`src/rtl/derandomizer_byte.sv`:
```
`default_nettype none
//=============================================================================
// Module   : derandomizer_byte
// Purpose  : Receive-side PRBS derandomizer (1 + x^14 + x^15) for the WiMAX
//            OFDM PHY. Removes the transmit keystream 8 bits per clock. The
//            LFSR is reseeded from rand_iv at the start of each burst, bytes
//            are counted against burst_len, and the final byte is flagged.
// Ports    : clk        - clock, all logic on posedge
//            reset      - asynchronous active-low reset
//            rand_iv    - LFSR seed, sampled on the first byte of a burst
//            burst_len  - burst length in bytes, sampled with rand_iv
//            in_start   - marks in_data as the first byte of a burst
//            in_data    - randomized byte (bit 7 first in time)
//            in_valid   - in_data valid
//            in_ready   - block accepts in_data this cycle
//            out_data   - derandomized byte (bit 7 first in time)
//            out_valid  - out_data valid
//            out_ready  - downstream accepts out_data
//            out_last   - out_data is the final byte of the burst
//            err        - one-cycle protocol error pulse
// Revision : 1.0 - initial release
//=============================================================================
module derandomizer_byte #(
   parameter int LEN_W = 11
) (
   input  logic             clk,
   input  logic             reset,
   input  logic [14:0]      rand_iv,
   input  logic [LEN_W-1:0] burst_len,
   input  logic             in_start,
   input  logic [7:0]       in_data,
   input  logic             in_valid,
   output logic             in_ready,
   output logic [7:0]       out_data,
   output logic             out_valid,
   input  logic             out_ready,
   output logic             out_last,
   output logic             err
);

   localparam logic [LEN_W-1:0] c_len_zero = '0;
   localparam logic [LEN_W-1:0] c_len_one  = {{(LEN_W-1){1'b0}}, 1'b1};

   typedef enum logic [0:0] {
      ST_IDLE = 1'b0,
      ST_RUN  = 1'b1
   } state_t;

   state_t           state_q, state_d;
   logic [14:0]      lfsr_q, lfsr_d;
   logic [LEN_W-1:0] count_q, count_d;
   logic [7:0]       out_data_q, out_data_d;
   logic             out_valid_q, out_valid_d;
   logic             out_last_q, out_last_d;
   logic             err_q, err_d;

   logic             in_xfer;
   logic             new_burst;
   logic [14:0]      seed;
   logic [14:0]      lfsr_nxt;
   logic [7:0]       dec_byte;

   // Single output register: a new byte may enter whenever the register is
   // empty or is being drained in this same cycle.
   assign in_ready  = !out_valid_q || out_ready;
   assign in_xfer   = in_valid && in_ready;

   // Any byte accepted in IDLE opens a burst; in RUN only in_start does.
   assign new_burst = (state_q == ST_IDLE) || in_start;
   assign seed      = new_burst ? rand_iv : lfsr_q;

   // Eight LFSR steps unrolled; the first step pairs with in_data[7].
   always_comb begin
      logic [14:0] v;
      logic        fb;
      v        = seed;
      fb       = 1'b0;
      dec_byte = '0;
      for (int i = 7; i >= 0; i--) begin
         fb          = v[13] ^ v[14];
         dec_byte[i] = in_data[i] ^ fb;
         v           = {v[13:0], fb};
      end
      lfsr_nxt = v;
   end

   always_comb begin
      state_d     = state_q;
      lfsr_d      = lfsr_q;
      count_d     = count_q;
      out_data_d  = out_data_q;
      out_valid_d = out_valid_q;
      out_last_d  = out_last_q;
      err_d       = 1'b0;

      if (out_valid_q && out_ready) begin
         out_valid_d = 1'b0;
      end

      if (in_xfer) begin
         if (new_burst) begin
            // A start marker inside a running burst truncates that burst.
            if (state_q == ST_RUN) begin
               err_d = 1'b1;
            end
            if (burst_len == c_len_zero) begin
               // Zero-length burst: swallow the byte and flag it.
               err_d   = 1'b1;
               state_d = ST_IDLE;
            end else begin
               out_valid_d = 1'b1;
               out_data_d  = dec_byte;
               lfsr_d      = lfsr_nxt;
               count_d     = burst_len - c_len_one;
               out_last_d  = (burst_len == c_len_one);
               state_d     = (burst_len == c_len_one) ? ST_IDLE : ST_RUN;
            end
         end else begin
            // count_q holds the bytes still owed, so 1 means this is the last.
            out_valid_d = 1'b1;
            out_data_d  = dec_byte;
            lfsr_d      = lfsr_nxt;
            count_d     = count_q - c_len_one;
            out_last_d  = (count_q == c_len_one);
            state_d     = (count_q == c_len_one) ? ST_IDLE : ST_RUN;
         end
      end
   end

   always_ff @(posedge clk or negedge reset) begin
      if (!reset) begin
         state_q     <= ST_IDLE;
         lfsr_q      <= '0;
         count_q     <= '0;
         out_data_q  <= '0;
         out_valid_q <= 1'b0;
         out_last_q  <= 1'b0;
         err_q       <= 1'b0;
      end else begin
         state_q     <= state_d;
         lfsr_q      <= lfsr_d;
         count_q     <= count_d;
         out_data_q  <= out_data_d;
         out_valid_q <= out_valid_d;
         out_last_q  <= out_last_d;
         err_q       <= err_d;
      end
   end

   assign out_data  = out_data_q;
   assign out_valid = out_valid_q;
   assign out_last  = out_last_q;
   assign err       = err_q;

endmodule
`default_nettype wire
```
`config.mk`:
```
export PLATFORM = asap7
export DESIGN_NAME = derandomizer_byte
export DESIGN_NICKNAME = d
export VERILOG_FILES = /design/src/rtl/derandomizer_byte.sv
export SDC_FILE = /design/constraint.sdc
export NUM_CORES = 1
export LEC_CHECK = 0
export BUFFER_PORTS_ARGS = -buffer_cell BUFx4_ASAP7_75t_R
export CAP_MARGIN = 15
export CORE_AREA = 1 1 11.4 11.6
export CORNER = WC
export DETAILED_ROUTE_END_ITERATION = 8
export DIE_AREA = 0 0 12.4 12.6
export PLACE_DENSITY_LB_ADDON = 0.12
export SYNTH_ARGS = -nofsm -noshare
export SYNTH_HDL_FRONTEND = slang
export SYNTH_SLANG_ARGS = --single-unit
```
`constraint.sdc`:
```
# times in ps, capacitances in fF
create_clock -name clk -period 450 [get_ports clk]
set_input_delay 45 -clock clk [delete_from_list [all_inputs] [get_ports clk]]
set_output_delay 45 -clock clk [all_outputs]
set_load 5 [all_outputs]
```
==> results.md, run 1 <==
- Status: finished, final reports clean
- Crit-path leading delay family: flip-flops
- Crit-path max FO: 32
- Final hold vios: 0
- Number of synthesized register bits: 38
- DIE HEIGHT: 12.6 um
- Post-DRT Antenna Nets: 0
- Clk sinks: 38
- Vias per cell: 5.92
- Fillers: 582
- Clock Latency Late Sink: 81 ps
- P_leak: 434 nW
- Critical Path End Type: flop
- Distinct cell type count of the synthesized netlist: 27
- Initial detailed-routing violation count: 67
- Root Buffer: BUFx2
- Startpoint types: flop
- Worst Path Required: 500 ps
- Via count: 2521
- Initial core utilization: 34.3%
- Area growth, synth to finish: 27.5%
- Commonest non-fill, non-tap cells in the layout: BUFx4, DFFASRHQNx1, TIEHIx1
- Slowest-stage cell, CP: DFFASRHQNx1
- Nets@finish: 388
- Most used DFF post-synth: DFFASRHQNx1
- Period minus WS final: 419 ps
- Die width: 12.4 um
- Commonest non-fill, non-tap cell in the layout: BUFx4
- Dpl hpwl: 524 um
- Clock-pin slew on the worst setup and hold paths: 53 ps
- Slew Limit Fails: 0
- Critical path, cell by cell: NOR2x1 > BUFx2 > OAI21x1 > BUFx6f > AND2x2 > AOI21x1
- PortBufs: 50
- Maximum vdd drop: 2.10 mV
- Setup violators final: 0
- Residual DRC: 0
- First-pass GRT wire length: 1.19 mm
- Core area: 106 um^2
- Post-Layout Cell Count: 426
- N_diodes: 0
- RePlAce Congestion: 0.495
- Mean routed wirelength per cell: 1.68 um
- GRT overflow: 0
- Vias in the first global route: 2512
- Post-Synthesis Cells: 252
- DRT Wirelength: 717 um
- Rows: 38
- Layout cell share with drive strength beyond 1: 45.1%
- Number of max-cap violations: 0
- Total CTS buffers: 5
- I/O pin total: 51
- Post-placement cell count: 413
- Type of the most critical hold path: input pin to flop
- Worst Tran Pin Value: 140 ps
- Power Dens Cells: 5930 mW/mm^2
- Arrival time at the worst endpoint: 469 ps
- Gr usage total: 5.89%
- Clk buf depth: 2
- Part of the Yosys area used for sequential elements: 39.5%
- H-Tree Depth: 2
- Ys Warns: 1
- FFs w/ async S/R, synth: 100%
- Pin count of the biggest net entering global routing: 39
- Mapped Area: 36.5 um^2
- TritonCTS clock tree: built
- RSZ-0062 raised after global routing: false
- Mapped Avg Cell Area: 0.145 um^2
- FMAX: 2.39 GHz
- CP peak stage delay: 122 ps
- Full die area: 156 um^2
- Worst relative slew slack: 56.2%
- Clk_skew: 9.28 ps
- Setup TNS: 0 ps
- Fin crit share: 93.0%
- Worst Path Class, Setup: flop to flop
- DR pass1 iterations: 3
- WP buf/inv: 2
[through the flow]
| stage | worst slack (ps) | hold slack (ps) | area [um^2] | util (%) | total power, mW |
|---|---|---|---|---|---|
| after global routing | 4.45 | 3.88 | 46.5 | 43.7 | 0.287 |
| final | 31.4 | 12.2 | 46.5 | 43.7 | 0.275 |
| after CTS | 25.2 | 2.34 | 46.3 | 43.5 | 0.278 |
| after detailed placement | 24.5 | 83.5 | 45.3 | 42.6 | 0.229 |
| after floorplan | 45.8 | 16.8 | 38.1 | - | 0.199 |
| after global placement | 25.3 | 83.7 | 45.3 | 42.6 | 0.228 |
[metal layers]
layer  vias to the layer above  wire [um]  track usage, %
M7                           -          0               0
M6                           0          0               0
M5                           0         26            2.30
M4                          24         53            1.74
M3                         107        340            11.2
M2                        1377        297            13.7
M1                        1013          -               -
[tightest hold or removal path: stages]
cell	delay (ps)
BUFx4	27
AND2x2	36
OAI21x1	15
[sequential cells by signal, indices dropped and copies added (netlist names)]
signal     cells
lfsr_q        15
out_data       8
state_q        1
count_q       11
out_valid      1
out_last       1
err            1
[what timing repair did]
action | CTS | global route
endpoints found under the setup margin | 0 | 1
resized for setup | 0 | 0
hold endpoints to repair | 39 | 10
hold buffers | 2 | 2
setup buffers | 0 | 1
[kinds of logic (layout without fill, tap and decap cells)]
family	Yosys count	after routing	synth area share [%]
AND/OR/NAND/NOR	71	71	17.8
AO/OA/AOI/OAI	81	81	23.9
XOR/XNOR	30	30	13.2
buffers and inverters	31	92	5.44
other	1	38	0.120
flip-flops	38	38	39.5
[power breakdown]
| part | internal, mW | total (mW) | switching (mW) |
|---|---|---|---|
| combinational | 0.0644 | 0.117 | 0.0521 |
| clock | 0.0237 | 0.0492 | 0.0256 |
| sequential | 0.0942 | 0.109 | 0.0152 |
| total | 0.182 | 0.275 | 0.0929 |
[layout make-up]
| cell class | count | area [um^2] | share of cell area [%] |
|---|---|---|---|
| tie | 38 | 1.66 | 3.58 |
| clock buffer | 8 | 0.816 | 1.76 |
| multi-input combinational | 182 | 20.0 | 43.1 |
| timing repair buffer | 68 | 6.66 | 14.3 |
| sequential | 38 | 14.4 | 31.0 |
| tap | 76 | 2.22 | 4.77 |
| inverter | 16 | 0.700 | 1.51 |
[synth_stat cells, drive strengths merged, types with 2 or more instances]
cell       number  share of area [%]
OR4             4                1.1
OR3             5                1.2
AO21           23                5.6
OA211           8                2.6
DFFASRHQN      38                 40
OAI22           5                2.0
AOI21          20                6.4
NAND2          22                5.3
AND5            2               0.64
OAI21           6                1.9
AND2           20                4.8
XNOR2          29                 13
OR2             4               0.96
BUF            15                3.5
INV            16                1.9
OA21           18                5.0
AND3            6                1.4
AND4            5                1.4
[final timing paths]
kind                       cells past startpoint                   start                       to  slack (ps)
min reg2reg                                    1  lfsr_q[14]$_DFFE_PN0P_   lfsr_q[14]$_DFFE_PN0P_          88
min                                            3                in_valid      state_q$_DFFE_PN0P_          12
max                                            6     state_q$_DFFE_PN0P_    lfsr_q[4]$_DFFE_PN0P_          31
max reg2reg                                    6     state_q$_DFFE_PN0P_    lfsr_q[4]$_DFFE_PN0P_          31
min in group asynchronous                      3                   reset  out_data[6]$_DFFE_PN0P_          24
max in group asynchronous                      3                   reset  out_data[5]$_DFFE_PN0P_         377
Power figures use the tool's default switching activity.
==> run 2, diff against run 1 <==
CAP_MARGIN = not set   (was 15)
clock period = 375 ps   (was 450 ps; I/O delays follow)
==> run 2 against run 1 <==
Against the previous run: maximum frequency grew 12%; via count grew 9.8%; first-iteration DRC count shrank 22%; critical endpoint is now out_data[4]$_DFFE_PN0P_.
==> results.md, run 2 (synthesis results as in run 1) <==
- Maximum vdd drop: 2.94 mV (+40%)
- Hold Crit Start: in_valid
- Post-placement cell count: 452 (+9.4%)
- Post-DRT Antenna Nets: 0 (unchanged)
- Worst relative slew slack: 35.7% (-20 points)
- Full die area: 156 um^2 (unchanged)
- R2r setup slk: 3 ps (-29 ps)
- CP peak stage delay: 125 ps (+3 ps)
- Type of the most critical hold path: input pin to flop
- Power share of the combinational group: 45.4% (+3.0 points)
- DRT Wirelength: 756 um (+5.4%)
- Reg2reg start: state_q$_DFFE_PN0P_
- Number of max-cap violations: 0 (unchanged)
- Layout cell share with drive strength beyond 1: 52.5% (+7.4 points)
- Nets@finish: 436 (+12%)
- Final hold vios: 0 (unchanged)
- DR pass1 iterations: 3 (unchanged)
- Arrival time at the worst endpoint: 427 ps (-42 ps)
- Via count: 2767 (+9.8%)
- Place WS: -24.8 ps (-49.3 ps)
- Largest Register: lfsr_q
- TritonCTS clock tree: built
- Clock share of power: 17.0% (-0.9 points)
- Clock Latency Late Sink: 81 ps (about the same)
- Slowest-stage cell, CP: DFFASRHQNx1
- NetSw: 0.116 mW (+25%)
- Setup violators final: 0 (unchanged)
- Commonest non-fill, non-tap cell in the layout: BUFx2
- Vias per cell: 5.84 (-1.4%)
- Mean routed wirelength per cell: 1.59 um (-5.2%)
- Final WS setup: 2.65 ps (-28.7 ps)
- RePlAce Congestion: 0.514 (+3.8%)
- Core area: 106 um^2 (unchanged)
- Placed cell area: 48.4 um^2 (+6.8%)
- FMAX: 2.69 GHz (+12%)
- Total CTS buffers: 5 (unchanged)
- Clk_skew: 9.28 ps (+0.00454 ps)
- Setup crit start: state_q$_DFFE_PN0P_
- Period minus WS final: 372 ps (-46.3 ps)
- Pin count of the biggest net entering global routing: 31 (-21%)
- I/O pin total: 51 (unchanged)
- N_diodes: 0 (unchanged)
- Rows: 38 (unchanged)
- DIE HEIGHT: 12.6 um (unchanged)
- Commonest non-fill, non-tap cells in the layout: BUFx2, BUFx4, DFFASRHQNx1, TIEHIx1, XNOR2x2
- Post-Layout Cell Count: 474 (+11%)
- P_leak: 492 nW (+13%)
- Fin area: 50.4 um^2 (+8.5%)
- Clk buf depth: 2 (unchanged)
- PortBufs: 50 (unchanged)
- Worst Tran Pin Value: 206 ps (+65.6 ps)
- Critical Path End Type: flop
- Internal: 0.230 mW (+26%)
- Switching part of the total: 33.5% (-0.19 points)
- GRT overflow: 0 (unchanged)
- RSZ-0062 raised after global routing: true
- Residual DRC: 0 (unchanged)
- Vias in the first global route: 2681 (+6.7%)
- Status: finished, final reports clean
- H-Tree Depth: 2 (unchanged)
- Slew Limit Fails: 0 (unchanged)
- Critical Path Sink: out_data[4]$_DFFE_PN0P_
- Final Power: 0.346 mW (+26%)
- Dpl hpwl: 556 um (+6.2%)
- Power Dens Cells: 6860 mW/mm^2 (+16%)
- Die width: 12.4 um (unchanged)
- Crit-path max FO: 14 (-56%)
- Clk sinks: 38 (unchanged)
- Worst Path Required: 430 ps (-71 ps)
- Initial detailed-routing violation count: 52 (-22%)
- Critical path, cell by cell: OR2x6 > AND2x2 > AO21x1 > XNOR2x2 > OA21x2
- R2R depth: 5 (-1)
- Worst Path Class, Setup: flop to flop
- Max reg flops: 15 (unchanged)
- Fin crit share: 99.3% (+6.3 points)
- First-pass GRT wire length: 1.26 mm (+5.5%)
- Area growth, synth to finish: 38.4%
- Root Buffer: BUFx2
- Initial core utilization: 34.3% (unchanged)
- Worst reg2reg path endpoint: out_data[4]$_DFFE_PN0P_
- Clock-pin slew on the worst setup and hold paths: 56 ps (+3 ps)
- Gr usage total: 6.17% (+0.29 points)
- Startpoint types: flop
- Sequential share of power: 37.6% (-2.1 points)
[run 2: area by class of cell]
type	count	area, um^2
fillers	575	55.9
multi-input cells	182	20.4
flip-flops and latches	38	14.4
repair buffers	116	10.2
well taps	76	2.22
tie cells	38	1.66
clock buffers	8	0.816
inverters	16	0.700
[run 2: worst max-delay path, delay by kind of cell (launching register included)]
| family | cells | cell delay (ps) |
|---|---|---|
| xor+xnor | 1 | 47 |
| flops | 1 | 125 |
| simple gates | 2 | 98 |
| compound gates | 2 | 72 |
[run 2: metrics by stage]
stage	setup TNS, ps	hold WS [ps]	util, %
global placement	-409	75.8	45.5
detailed placement	-475	76.5	45.5
finish	0	16.3	47.4
global route	-13.4	8.55	47.4
CTS	0	11.3	46.9
floorplan	-7.32	9.25	-
[run 2: what timing repair did]
item	CTS	global route
gates resized for setup	3	3
pin swaps	1	1
setup endpoints to repair	17	17
endpoints found under the hold margin	40	0
setup buffers	1	6
hold buffers	6	0
gates cloned	0	1
[run 2: per-layer routing]
metal  up-vias  routed length [um]  GRT usage (%)
M1        1109                   -              -
M2        1530                 308           14.1
M3         101                 363           11.9
M4          27                  55           1.99
M5           0                  29           2.35
M6           0                   0              0
M7           -                   0              0
[run 2: power groups by stage]
stage	clock (mW)	sequential [mW]	combinational, mW
after global placement	0	0.133	0.154
after floorplan	0	0.133	0.107
after CTS	0.0608	0.130	0.156
after detailed placement	0	0.133	0.154
final	0.0590	0.130	0.157
after global routing	0.0638	0.132	0.165
[run 2: worst min-delay path by stage]
| stage | cells past startpoint | end | slack [ps] |
|---|---|---|---|
| final | 4 | state_q$_DFFE_PN0P_ | 16 |
| after global routing | 4 | state_q$_DFFE_PN0P_ | 9 |
| after CTS | 4 | out_valid$_DFF_PN0_ | 11 |
| after detailed placement | 1 | out_data[6]$_DFFE_PN0P_ | 76 |
| after global placement | 1 | out_data[5]$_DFFE_PN0P_ | 76 |
| after floorplan | 0 | count_q[0]$_DFFE_PN0P_ | 9 |
